File: src/rtl/i2s_apb_streamer.sv
// i2s_apb_streamer
//   APB master that shuttles audio samples between a valid/ready stream
//   interface and a memory-mapped I2S transceiver. The block polls the
//   transceiver status register, then either writes one Tx sample or reads
//   one Rx sample per decision. Tx wins whenever both directions are eligible.
//
// Ports
//   pclk      in   sole clock, rising edge
//   preset    in   asynchronous reset, active-high
//   en        in   enables transfer scheduling
//   tx_data   in   [31:0] sample to transmit
//   tx_valid  in   tx_data is valid
//   tx_ready  out  one-cycle pulse in DECIDE: tx_data accepted (combinational)
//   rx_data   out  [31:0] received sample, stable while rx_valid=1
//   rx_valid  out  rx_data is valid
//   rx_ready  in   sink accepts rx_data
//   paddr     out  [31:0] APB address
//   pwdata    out  [31:0] APB write data
//   pwrite    out  APB direction, 1 = write
//   penable   out  APB access phase
//   prdata    in   [31:0] APB read data, sampled at the end of the access phase
//   busy      out  high in every state except IDLE
module i2s_apb_streamer #(
  parameter logic [31:0] OFFSET    = 32'h0,
  parameter logic [31:0] TX_ADDR   = 32'h0,
  parameter logic [31:0] RX_ADDR   = 32'h4,
  parameter logic [31:0] STAT_ADDR = 32'h8
) (
  input  logic        pclk,
  input  logic        preset,
  input  logic        en,
  input  logic [31:0] tx_data,
  input  logic        tx_valid,
  output logic        tx_ready,
  output logic [31:0] rx_data,
  output logic        rx_valid,
  input  logic        rx_ready,
  output logic [31:0] paddr,
  output logic [31:0] pwdata,
  output logic        pwrite,
  output logic        penable,
  input  logic [31:0] prdata,
  output logic        busy
);

  localparam int unsigned AW = 32;
  localparam int unsigned DW = 32;
  localparam int unsigned FW = 4;

  // Absolute register addresses; the sums wrap modulo 2^32.
  localparam logic [AW-1:0] TX_PADDR   = AW'(OFFSET + TX_ADDR);
  localparam logic [AW-1:0] RX_PADDR   = AW'(OFFSET + RX_ADDR);
  localparam logic [AW-1:0] STAT_PADDR = AW'(OFFSET + STAT_ADDR);

  // Status flag bit positions: {tx_full, tx_empty, rx_full, rx_empty}
  localparam int unsigned FLAG_TX_FULL  = 3;
  localparam int unsigned FLAG_RX_EMPTY = 0;

  typedef enum logic [2:0] {
    IDLE,
    POLL_S,
    POLL_A,
    DECIDE,
    TX_S,
    TX_A,
    RX_S,
    RX_A
  } state_t;

  state_t        state_q;
  state_t        state_d;
  logic [FW-1:0] flags_q;
  logic [FW-1:0] flags_d;
  logic [AW-1:0] paddr_d;
  logic [DW-1:0] pwdata_d;
  logic          pwrite_d;
  logic          penable_d;
  logic [DW-1:0] rx_data_d;
  logic          rx_valid_d;
  logic          busy_d;
  logic          tx_grant_c;
  logic          rx_grant_c;

  // Arbitration in DECIDE: Tx first, Rx only when the sink slot is free.
  always_comb begin
    tx_grant_c = 1'b0;
    rx_grant_c = 1'b0;
    if (state_q == DECIDE) begin
      tx_grant_c = tx_valid && !flags_q[FLAG_TX_FULL];
      rx_grant_c = !tx_grant_c && !flags_q[FLAG_RX_EMPTY] && !rx_valid;
    end
  end

  // tx_ready must pulse in the DECIDE cycle itself, so it is the grant term.
  always_comb begin
    tx_ready = tx_grant_c;
  end

  // Next-state and next-output decode.
  always_comb begin
    state_d    = state_q;
    flags_d    = flags_q;
    paddr_d    = paddr;
    pwdata_d   = pwdata;
    pwrite_d   = 1'b0;
    penable_d  = 1'b0;
    rx_data_d  = rx_data;
    rx_valid_d = rx_valid && !rx_ready;

    unique case (state_q)
      IDLE: begin
        if (en) state_d = POLL_S;
      end
      POLL_S: begin
        state_d = POLL_A;
      end
      POLL_A: begin
        flags_d = prdata[FW-1:0];
        state_d = DECIDE;
      end
      DECIDE: begin
        if (tx_grant_c) begin
          pwdata_d = tx_data;
          state_d  = TX_S;
        end else if (rx_grant_c) begin
          state_d = RX_S;
        end else begin
          state_d = en ? POLL_S : IDLE;
        end
      end
      TX_S: begin
        state_d = TX_A;
      end
      TX_A: begin
        state_d = en ? POLL_S : IDLE;
      end
      RX_S: begin
        state_d = RX_A;
      end
      RX_A: begin
        rx_data_d  = prdata;
        rx_valid_d = 1'b1;
        state_d    = en ? POLL_S : IDLE;
      end
      default: begin
        state_d = IDLE;
      end
    endcase

    // Bus outputs are registered from the state being entered so that
    // paddr/pwrite/pwdata are stable across both phases of a transfer.
    unique case (state_d)
      POLL_S, POLL_A: begin
        paddr_d = STAT_PADDR;
      end
      TX_S, TX_A: begin
        paddr_d  = TX_PADDR;
        pwrite_d = 1'b1;
      end
      RX_S, RX_A: begin
        paddr_d = RX_PADDR;
      end
      default: begin
      end
    endcase

    penable_d = (state_d == POLL_A) || (state_d == TX_A) || (state_d == RX_A);
    busy_d    = (state_d != IDLE);
  end

  // State and registered outputs.
  always_ff @(posedge pclk or posedge preset) begin
    if (preset) begin
      state_q  <= IDLE;
      flags_q  <= '0;
      paddr    <= '0;
      pwdata   <= '0;
      pwrite   <= 1'b0;
      penable  <= 1'b0;
      rx_data  <= '0;
      rx_valid <= 1'b0;
      busy     <= 1'b0;
    end else begin
      state_q  <= state_d;
      flags_q  <= flags_d;
      paddr    <= paddr_d;
      pwdata   <= pwdata_d;
      pwrite   <= pwrite_d;
      penable  <= penable_d;
      rx_data  <= rx_data_d;
      rx_valid <= rx_valid_d;
      busy     <= busy_d;
    end
  end

endmodule

File: config.mk
export PLATFORM = asap7
export DESIGN_NAME = i2s_apb_streamer
export DESIGN_NICKNAME = d
export VERILOG_FILES = /design/src/rtl/i2s_apb_streamer.sv
export SDC_FILE = /design/constraint.sdc
export NUM_CORES = 1
export LEC_CHECK = 0
export ABC_AREA = 1
export BUFFER_PORTS_ARGS = -buffer_cell BUFx2_ASAP7_75t_R
export CAP_MARGIN = 20
export CORE_MARGIN = 1.2
export CORE_UTILIZATION = 50
export CORNER = BC
export DETAILED_ROUTE_END_ITERATION = 6
export PLACE_DENSITY_LB_ADDON = 0.1
export SLEW_MARGIN = 25
export SYNTH_ARGS = -nofsm -noshare
export SYNTH_HDL_FRONTEND = slang
export SYNTH_SLANG_ARGS = --single-unit
export TNS_END_PERCENT = 10
File: constraint.sdc
# times in ps, capacitances in fF
create_clock -name pclk -period 250 [get_ports pclk]
set_input_delay 0 -clock pclk [delete_from_list [all_inputs] [get_ports pclk]]
set_output_delay 0 -clock pclk [all_outputs]
set_load 1 [all_outputs]
# Word-level counts from Yosys, hierarchy flattened
# Index checks and enable logic that the tools add are counted.
# totals
reg_bits	107
latchBits	0
mem_bits_rw	0
rom_bits	0
inputBits	69
output_inout_bits	101
mem_count	0
# classes
addsub	0
mul	0
div_mod_pow	0
n_lt_le_gt_ge	0
n_eq_ne	13
shifts	0
mux	10
n_bitwise	0
n_reduce_logical	19
# ops
op	n
case mux 32 bit (3 select lines)	1
== test 3 bit, second input constant	8
case mux 3 bit (7 select lines)	1
== test 3 x 2 -> 1 bit, second input constant	3
two-way mux 3 bit	3
OR reduction 2 bit	4
== test 3 x 1 -> 1 bit, second input constant	2
nonzero test 3 bit	2
zero test 1 bit	5
two-way mux 1 bit	5
logical AND 1 bit	4
zero test 3 bit	1
logical OR 1 bit	2
AND reduction 2 bit	1

# Logic depth before layout (Yosys ltp)
# Gate-level depths: netlist of the first run.
# logic_depth
ltp_word	12
depth_mapped	8
ltp_nobuf	7

# Worst setup path after synthesis of the first run
# OpenSTA, ideal clock, no wires.
# synth_path
kind	flip-flop to flip-flop
start	reg state_q[1]
end	reg pwdata[10]
setup_time_ps	14.6
t_arrival_ps	154.8
required_ps	235.4
setup_slack_ps	80.6
path_stages_with_launch	8
path_buffers	2
synth_period_minus_slack_ps	169.4
cell_sequence	DFFASRHQNx1 > NOR2x2 > NAND2x2 > NOR2x2 > BUFx6f > BUFx12f > NOR2x1 > AO21x2
# synth_between
elab_chain_cells	3
# synth_lines
item	line_no	text
start: declaration	70	state_t state_q;
start signal: assignment	184	state_q <= state_d;
== test 3 x 2 -> 1 bit (*)	88, 110	
two-way mux 1 bit	88	if (state_q == DECIDE) begin
AND reduction 2 bit (no source line) (*)	n/a	
end signal: assignment	187	pwdata <= pwdata_d;
end: declaration	39	output logic [31:0] pwdata,
# Mark *: on every way between the ends. The rest lies on a longest branch, timed or not.
# A chain may end at the register's enable or synchronous reset.

# Final worst setup path of the first run
# layout_path
start	reg state_q[0]
end	out tx_ready
# layout_between
elab_chain_cells	2
# layout_lines
item	line_no	text
== test 3 x 2 -> 1 bit	88	
two-way mux 1 bit	88	
end: declaration	34	output logic tx_ready,
# No other way between the ends.

==> flow_metrics.env, run 1 <==
export IMPL_outcome="finished, final reports clean"
export IMPL_grt_max_degree=40
export IMPL_drc=0
export IMPL_clockBufferDepth=2
export IMPL_end_kind="primary output"
export IMPL_synth_area_leaders="DFFASRHQNx1 (55%), AO21x1 (7.9%), INVx1 (6.6%), NOR2x1 (6.1%), BUFx2 (5.6%)"
export IMPL_postCtsSetupBuffers=0
export IMPL_yosysWarningCount=1
export IMPL_die_x_um=12.6
export IMPL_drv_slew=0
export IMPL_grt_pass1_vias=4280
export IMPL_via_per_inst=5.62
export IMPL_post_synth_num_cell_types=24
export IMPL_grt_use_m4=0.0312
export IMPL_period_share=0.926
export IMPL_crit_fanout=14
export IMPL_syn_instance_count=372
export IMPL_synth_ff_type="DFFASRHQNx1"
export IMPL_vdd_drop_max_mv=12.2
export IMPL_cp_data_arrival_time_ps=231
export IMPL_grt_use_m2=0.198
export IMPL_wirelength_mm=1.53
export IMPL_overflow=0
export IMPL_setup_violations=0
export IMPL_synth_top_area_frac=0.549
export IMPL_die_h_um=12.6
export IMPL_grt_pass1_wl_mm=2.03
export IMPL_yosysMostFrequentCell="INVx1"
export IMPL_nets=891
export IMPL_clk_latency_ps=48
export IMPL_firstDrtPassIters=4
export IMPL_grt_use_total=0.0964
export IMPL_ff2ff_setup_slack_ps=20
export IMPL_diodes=0
export IMPL_dp_final_hpwl_um=838
export IMPL_io_buffers=139
export IMPL_row_count=37
export IMPL_max_freq_mhz=4320
export IMPL_htree_levels=3
export IMPL_synthTopCellsByCount="INVx1 (78), DFFASRHQNx1 (75), AO21x1 (47)"
export IMPL_regArea_um2=28.4
export IMPL_seq_area_frac_synth=0.549
export IMPL_fin_setup_tns_ps=0
export IMPL_cts_buffers_inserted=9
export IMPL_yosys_area_top_type="DFFASRHQNx1"
export IMPL_use_m3=0.199
export IMPL_ant_nets=0
export IMPL_cts_resized=0
export IMPL_crit_type="register to primary output"
export IMPL_die_area_um2=158
export IMPL_worst_slew_pin_slew_ps=128
export IMPL_required_ps=250
export IMPL_power_mw=2.48
export IMPL_layout_drive_gt1_share=0.520
export IMPL_finalClockSkew_ps=4.31
export IMPL_fillers=434
export IMPL_dpl_instance_area_um2=65.2
export IMPL_synth_seq_cells=75
export IMPL_fin_crit_ps=231
export IMPL_io_pins=170
export IMPL_vias=5060
export IMPL_cp_start_kind="register"
export IMPL_gp_congestion=0.540
export IMPL_rsz0062_at_grt="false"
export IMPL_multi_input_area_um2=15.5
export IMPL_core_area_um2=101
export IMPL_syn_area_per_cell_um2=0.139
export IMPL_slew_headroom=0.601
export IMPL_maxCapViolations=0
export IMPL_avgRoutedWirePerCell_um=1.70
export IMPL_area_growth_pct=63.0
export IMPL_cts_tree="built"
export IMPL_ys_async_sr_fraction=1.00
export IMPL_drt_iter0_drc=72
export IMPL_hp_class="primary input to register"
export IMPL_final_area_um2=84.4
export IMPL_cts_num_sinks=75
export IMPL_busiest_layer="M3"
export IMPL_netlist_area_um2=51.8
export IMPL_p_leak_nw=39.0
export IMPL_power_density_nw_per_um2=29400
export IMPL_hold_viol_final=0
export IMPL_start_util=0.514
export IMPL_path_clk_slew_ps=28
export IMPL_cts_root_buffer="BUFx2"
-- cell type report --
cell class	count	area share
sequential	75	0.337
timing repair buffer	384	0.335
multi-input combinational	166	0.184
tie	105	0.0544
inverter	81	0.0426
tap	74	0.0256
clock buffer	12	0.0154
clock inverter	4	0.00656
-- cell families (layout without fill, tap and decap cells) --
logic type / after synthesis / in the layout / share of synthesized area
and+or+nand+nor: 84 / 84 / 0.147
buffers and inverters: 129 / 481 / 0.150
other: 2 / 105 / 0.00169
DFF: 75 / 75 / 0.549
AOI/OAI and AO/OA: 82 / 82 / 0.153
-- through the flow --
| stage | hold slack, ps | worst slack [ps] | std cells | util |
|---|---|---|---|---|
| 4_1_cts | -29.9 | 19.3 | 796 | 0.761 |
| 3_5_place_dp | 7.69 | 44.1 | 647 | 0.647 |
| 3_3_place_gp | 7.69 | 47.4 | 647 | 0.647 |
| 2_1_floorplan | -4.34 | 80.6 | 475 | - |
| 5_1_grt | -0.447 | 7.42 | 901 | 0.837 |
| 6_report | 1.94 | 18.6 | 901 | 0.837 |
-- power breakdown --
| group | total, mW | leakage (nW) | switching, mW | internal (mW) |
|---|---|---|---|---|
| sequential | 0.892 | 8.55 | 0.148 | 0.744 |
| clock | 0.303 | 1.26 | 0.171 | 0.132 |
| combinational | 1.29 | 29.2 | 0.601 | 0.685 |
| total | 2.48 | 39.0 | 0.920 | 1.56 |
-- sequential cells by signal (all words and copies together), names as in the netlist --
| name | flops |
|---|---|
| paddr | 2 |
| penable | 1 |
| flags_q | 2 |
| pwrite | 1 |
| pwdata | 32 |
| state_q | 3 |
| rx_valid | 1 |
| rx_data | 32 |
| busy | 1 |
-- worst max-delay path, stage by stage (launching register included) --
cell and delay [ps]:
DFFASRHQNx1 70, NOR2x2 32, NAND2x2 19, NOR2x2 13, BUFx3 25, BUFx2 20
-- final timing paths --
check / from / end / cells past startpoint
setup / recovery: state_q[0] / tx_ready / 5
hold / removal: tx_valid / state_q[0] / 6
setup reg to reg: state_q[0] / pwdata[10] / 7
hold reg to reg: paddr[2] / paddr[2] / 1
max in group asynchronous: preset / pwdata[14] / 6
min in group asynchronous: preset / rx_data[11] / 5
-- layout by cell type (no fill, tap or decap) --
cell / instances
CKINVDCx5p33: 1
AO21x2: 20
BUFx6f: 3
INVx3: 2
NOR2x1: 36
AO21x1: 47
BUFx12: 2
AOI21x1: 5
NOR2x2: 2
NAND2x1: 7
TIEHIx1: 75
AO22x1: 1
DFFASRHQNx1: 75
INVx1: 77
NOR3x1: 1
OR3x1: 1
INVx2: 4
NAND2x2: 1
BUFx2: 386
BUFx8: 1
AND2x2: 3
TIELOx1: 30
INVx4: 1
OAI21x1: 8
AND3x1: 33
BUFx3: 4
AOI22x1: 1
-- per-layer routing --
layer	routed length, um	share of wire
M2	457	0.30
M3	824	0.54
M4	145	0.095
M5	104	0.068
M6	0	0
M7	0	0
-- repair_timing --
| action | in CTS | in global routing |
|---|---|---|
| hold buffers | 133 | 105 |
| setup endpoints to repair | 0 | 0 |
| hold endpoints to repair | 111 | 99 |
(Power assumes the default switching activity.)
==> run 2: changes to the inputs <==
CTS_BUF_LIST = BUFx8_ASAP7_75t_R   (was default)
==> run 2 against run 1 <==
  * Non-clock buffer count is 67 lower
  * Cell count shrank 7.4%
  * Sequential cell count unchanged
  * Register-to-register slack gained 11 ps
  * Power increased by 0.41%
  * Routed wire length fell by 15%
  * Cell area fell by 5.1%
  * Critical path depth up 2
  * Via count down 9.6%
==> flow_metrics.env, run 2 (same netlist as run 1, synthesis figures left out) <==
export IMPL_worst_slew_pin_slew_ps=139
export IMPL_rsz0062_at_grt="false"
export IMPL_avgRoutedWirePerCell_um=1.57
export IMPL_outcome="finished, final reports clean"
export IMPL_cts_num_sinks=75
export IMPL_cp_data_arrival_time_ps=246
export IMPL_vias=4572
export IMPL_cts_resized=0
export IMPL_drt_iter0_drc=90
export IMPL_cts_tree="built"
export IMPL_clockBufferDepth=2
export IMPL_vdd_drop_max_mv=12.9
export IMPL_overflow=0
export IMPL_hold_depth=5
export IMPL_io_pins=170
export IMPL_end_kind="register"
export IMPL_core_area_um2=101
export IMPL_final_cell_mix="BUFx2 (310), INVx1 (77), DFFASRHQNx1 (75), TIEHIx1 (75), AO21x1 (47)"
export IMPL_slew_headroom=0.567
export IMPL_power_density_nw_per_um2=31100
export IMPL_area_growth_pct=54.6
export IMPL_die_h_um=12.6
export IMPL_cts_buffers_inserted=9
export IMPL_p_leak_nw=36.0
export IMPL_io_buffers=139
export IMPL_grt_max_degree=40
export IMPL_required_ps=276
export IMPL_whs_ps=2.99
export IMPL_die_x_um=12.6
export IMPL_reg_top3="pwdata x32, rx_data x32, state_q x3"
export IMPL_grt_pass1_vias=4277
export IMPL_path_clk_slew_ps=12
export IMPL_fin_ws_ps=30.1
export IMPL_place_ws_ps=44.1
export IMPL_via_per_inst=5.48
export IMPL_layout_commonest_cell="BUFx2"
export IMPL_wirelength_mm=1.31
export IMPL_gp_congestion=0.540
export IMPL_crit_fanout=38
export IMPL_cp_start_kind="register"
export IMPL_row_count=37
export IMPL_firstDrtPassIters=3
export IMPL_diodes=0
export IMPL_final_area_um2=80.1
export IMPL_layout_drive_gt1_share=0.478
export IMPL_r2r_cells=7
export IMPL_die_area_um2=158
export IMPL_grt_use_total=0.0960
export IMPL_finalClockSkew_ps=2.58
export IMPL_dpl_instance_area_um2=65.2
export IMPL_grt_pass1_wl_mm=2.01
export IMPL_maxCapViolations=0
export IMPL_fin_setup_tns_ps=0
export IMPL_drv_slew=0
export IMPL_nets=824
export IMPL_hp_class="primary input to register"
export IMPL_start_util=0.514
export IMPL_max_freq_mhz=4550
export IMPL_crit_type="register to register"
export IMPL_clk_latency_ps=41
export IMPL_dp_final_hpwl_um=838
export IMPL_hold_viol_final=0
export IMPL_ant_nets=0
export IMPL_period_share=0.880
export IMPL_fin_crit_ps=220
export IMPL_setup_violations=0
export IMPL_power_mw=2.49
export IMPL_htree_levels=3
export IMPL_cts_root_buffer="BUFx8"
export IMPL_drc=0
export IMPL_postCtsSetupBuffers=0
==> run 2: cell type report <==
class | count | area, um^2
tie | 105 | 4.59
sequential | 75 | 28.4
multi-input combinational | 166 | 15.5
inverter | 81 | 3.60
clock inverter | 6 | 0.671
fill | 480 | 20.7
timing repair buffer | 317 | 23.4
tap | 74 | 2.16
clock buffer | 10 | 1.75
==> run 2: metrics by stage <==
stage | std cells | util
2_1_floorplan | 475 | -
3_3_place_gp | 647 | 0.647
3_5_place_dp | 647 | 0.647
4_1_cts | 797 | 0.768
5_1_grt | 834 | 0.794
6_report | 834 | 0.794
==> run 2: worst paths after layout <==
path                       startpoint          end  slack (ps)
setup / recovery           state_q[0]   pwdata[12]          30
hold / removal               tx_valid   state_q[0]           3
setup reg to reg           state_q[0]   pwdata[12]          30
hold reg to reg              paddr[2]     paddr[2]          39
max in group asynchronous      preset   pwdata[13]         162
min in group asynchronous      preset  rx_data[15]           7
==> run 2: critical path: stages (launching register included) <==
cell and delay, ps:
DFFASRHQNx1 66, NOR2x2 32, NAND2x2 19, NOR2x2 13, BUFx6f 26, NOR2x1 13
AO21x2 14, BUFx2 13
==> run 2: routing by layer <==
| layer | wire length (um) | up-vias | global-route usage | share of wire |
|---|---|---|---|---|
| M3 | 646 | 350 | 0.194 | 0.49 |
| M1 | - | 1768 | - | - |
| M5 | 99 | 0 | 0.0551 | 0.076 |
| M6 | 0 | 0 | 0 | 0 |
| M4 | 118 | 121 | 0.0250 | 0.090 |
| M7 | 0 | - | 0 | 0 |
| M2 | 442 | 2333 | 0.198 | 0.34 |
==> run 2: timing repair <==
| item | CTS | global route |
|---|---|---|
| hold buffers | 134 | 37 |
| hold endpoints to repair | 109 | 44 |
| endpoints found under the setup margin | 0 | 0 |
==> run 2: power breakdown <==
group / switching (mW) / leakage (nW) / total, mW / internal, mW
Clock: 0.175 / 1.84 / 0.368 / 0.193
Sequential: 0.142 / 8.55 / 0.891 / 0.749
Combinational: 0.572 / 25.6 / 1.23 / 0.660
==> run 3: changes to the inputs <==
CORE_ASPECT_RATIO = 1.4   (was default)
==> run 3 against run 2 <==
  * Clock-buffer cell count is 3 higher
  * Fmax is 6.1% lower
  * Sequential power hardly changed
  * Core utilization is 0.061 points lower
  * Non-clock buffer count is 2 lower
  * Cell area is 0.40% higher
  * Global-route usage is 0.095 points higher
  * Sequential share of layout area is 0.14 points lower
  * Register-to-register slack worse by 14 ps
  * Clock power is 6.5% higher
  * First-iteration DRC count is 92% higher
  * Power is 0.89% higher
==> flow_metrics.env, run 3 (same netlist as run 1, synthesis figures left out) <==
export IMPL_power_frac_comb=0.489
export IMPL_fin_setup_tns_ps=0
export IMPL_p_leak_nw=36.2
export IMPL_start_util=0.511
export IMPL_clockBufferDepth=2
export IMPL_overflow=0
export IMPL_grt_pass1_wl_mm=2.01
export IMPL_hp_class="primary input to register"
export IMPL_die_h_um=14.4
export IMPL_core_area_um2=101
export IMPL_layout_commonest_cell="BUFx2"
export IMPL_row_count=44
export IMPL_diodes=0
export IMPL_io_pins=170
export IMPL_power_density_nw_per_um2=31200
export IMPL_cp_top_family="buffers and inverters"
export IMPL_crit_fanout=33
export IMPL_required_ps=276
export IMPL_grt_use_m4=0.0320
export IMPL_clk_latency_ps=41
export IMPL_cts_num_sinks=75
export IMPL_place_ws_ps=21.2
export IMPL_period_share=0.937
export IMPL_grt_use_m2=0.195
export IMPL_vdd_drop_max_mv=7.91
export IMPL_drt_iter0_drc=173
export IMPL_ant_nets=0
export IMPL_hold_depth=5
export IMPL_whs_ps=0.924
export IMPL_outcome="finished, final reports clean"
export IMPL_area_growth_pct=55.3
export IMPL_rsz0062_at_grt="false"
export IMPL_path_clk_slew_ps=13
export IMPL_finalClockSkew_ps=3.26
export IMPL_layout_drive_gt1_share=0.474
export IMPL_cts_buffers_inserted=9
export IMPL_fin_crit_ps=234
export IMPL_setup_violations=0
export IMPL_maxCapViolations=0
export IMPL_nets=822
export IMPL_final_area_um2=80.5
export IMPL_via_per_inst=5.43
export IMPL_io_buffers=139
export IMPL_reg_top3="pwdata x32, rx_data x32, state_q x3"
export IMPL_drv_slew=0
export IMPL_cts_tree="built"
export IMPL_use_m3=0.198
export IMPL_die_x_um=11.0
export IMPL_p_seq_frac=0.355
export IMPL_max_freq_mhz=4270
export IMPL_final_cell_mix="BUFx2 (308), INVx1 (79), DFFASRHQNx1 (75), TIEHIx1 (75), AO21x1 (47)"
export IMPL_grt_pass1_vias=4355
export IMPL_crit_type="register to register"
export IMPL_cp_start_kind="register"
export IMPL_busiest_layer="M3"
export IMPL_crit_buf_inv=3
export IMPL_hold_viol_final=0
export IMPL_placed_cells=661
export IMPL_drc=0
export IMPL_fillers=497
export IMPL_pwr_share_clk=0.156
export IMPL_fin_ws_ps=15.8
export IMPL_postLayoutCoreUtil=0.794
export IMPL_wirelength_mm=1.30
export IMPL_grt_max_degree=40
export IMPL_dp_final_hpwl_um=852
export IMPL_r2r_cells=6
export IMPL_vias=4590
export IMPL_slew_headroom=0.596
export IMPL_power_mw=2.51
export IMPL_end_kind="register"
export IMPL_cpMostUsedCell="BUFx3"
export IMPL_cp_slowest_stage_delay_ps=67
export IMPL_cts_root_buffer="BUFx8"
export IMPL_sw_frac_of_total=0.346
export IMPL_grt_use_total=0.0970
export IMPL_p_int_mw=1.64
export IMPL_die_area_um2=159
export IMPL_worst_slew_pin_slew_ps=129
export IMPL_avgRoutedWirePerCell_um=1.53
export IMPL_firstDrtPassIters=2
export IMPL_cp_depth=6
export IMPL_path_cells="NOR2x2 > BUFx3 > AND2x2 > INVx1 > BUFx3 > AO21x1"
export IMPL_final_cells=846
export IMPL_gp_congestion=0.537
export IMPL_htree_levels=3
export IMPL_cp_slowest_cell="DFFASRHQNx1"
export IMPL_cts_resized=0
export IMPL_dpl_instance_area_um2=65.7
export IMPL_power_switching_mw=0.869
export IMPL_cp_data_arrival_time_ps=260
[run 3: cell types whose count changed in the layout (fill, tap and decap cells not counted), sizes merged]
cell	before	now
BUF	327	328
INV	86	84
CKINVDC	1	0
[run 3: final timing paths]
kind,start,endpoint,slack [ps]
setup / recovery,state_q[0],rx_data[13],16
hold / removal,tx_valid,state_q[0],0.9
setup reg to reg,state_q[0],rx_data[13],16
hold reg to reg,paddr[2],paddr[2],39
max in group asynchronous,preset,pwdata[13],165
min in group asynchronous,preset,pwdata[22],7
[run 3: power by group through the flow]
stage,Clock [mW],Sequential [mW],Combinational [mW]
floorplan,0,0.879,0.781
global placement,0,0.895,1.03
detailed placement,0,0.899,1.04
CTS,0.396,0.891,1.21
global route,0.407,0.902,1.29
finish,0.392,0.891,1.23
[run 3: what timing repair did]
action	CTS	global route
hold endpoints to repair	107	51
setup buffers	0	0
hold buffers	137	32
[run 3: cell type report]
| type | instances | area [um^2] | area share |
|---|---|---|---|
| clock buffer | 13 | 2.27 | 0.0283 |
| clock inverter | 3 | 0.146 | 0.00181 |
| inverter | 81 | 3.60 | 0.0448 |
| multi-input combinational | 166 | 15.5 | 0.193 |
| sequential | 75 | 28.4 | 0.353 |
| tap | 88 | 2.57 | 0.0319 |
| tie | 105 | 4.59 | 0.0571 |
| timing repair buffer | 315 | 23.3 | 0.290 |
[run 3: tightest hold or removal path: cells and delay by family]
family	cells	cell delay, ps
AO/OA/AOI/OAI	3	28
buffers and inverters	2	26
[run 3: metal layers]
| metal | vias up | routed length [um] |
|---|---|---|
| M5 | 0 | 95 |
| M7 | - | 0 |
| M6 | 0 | 0 |
| M4 | 110 | 126 |
| M1 | 1764 | - |
| M2 | 2365 | 424 |
| M3 | 351 | 649 |
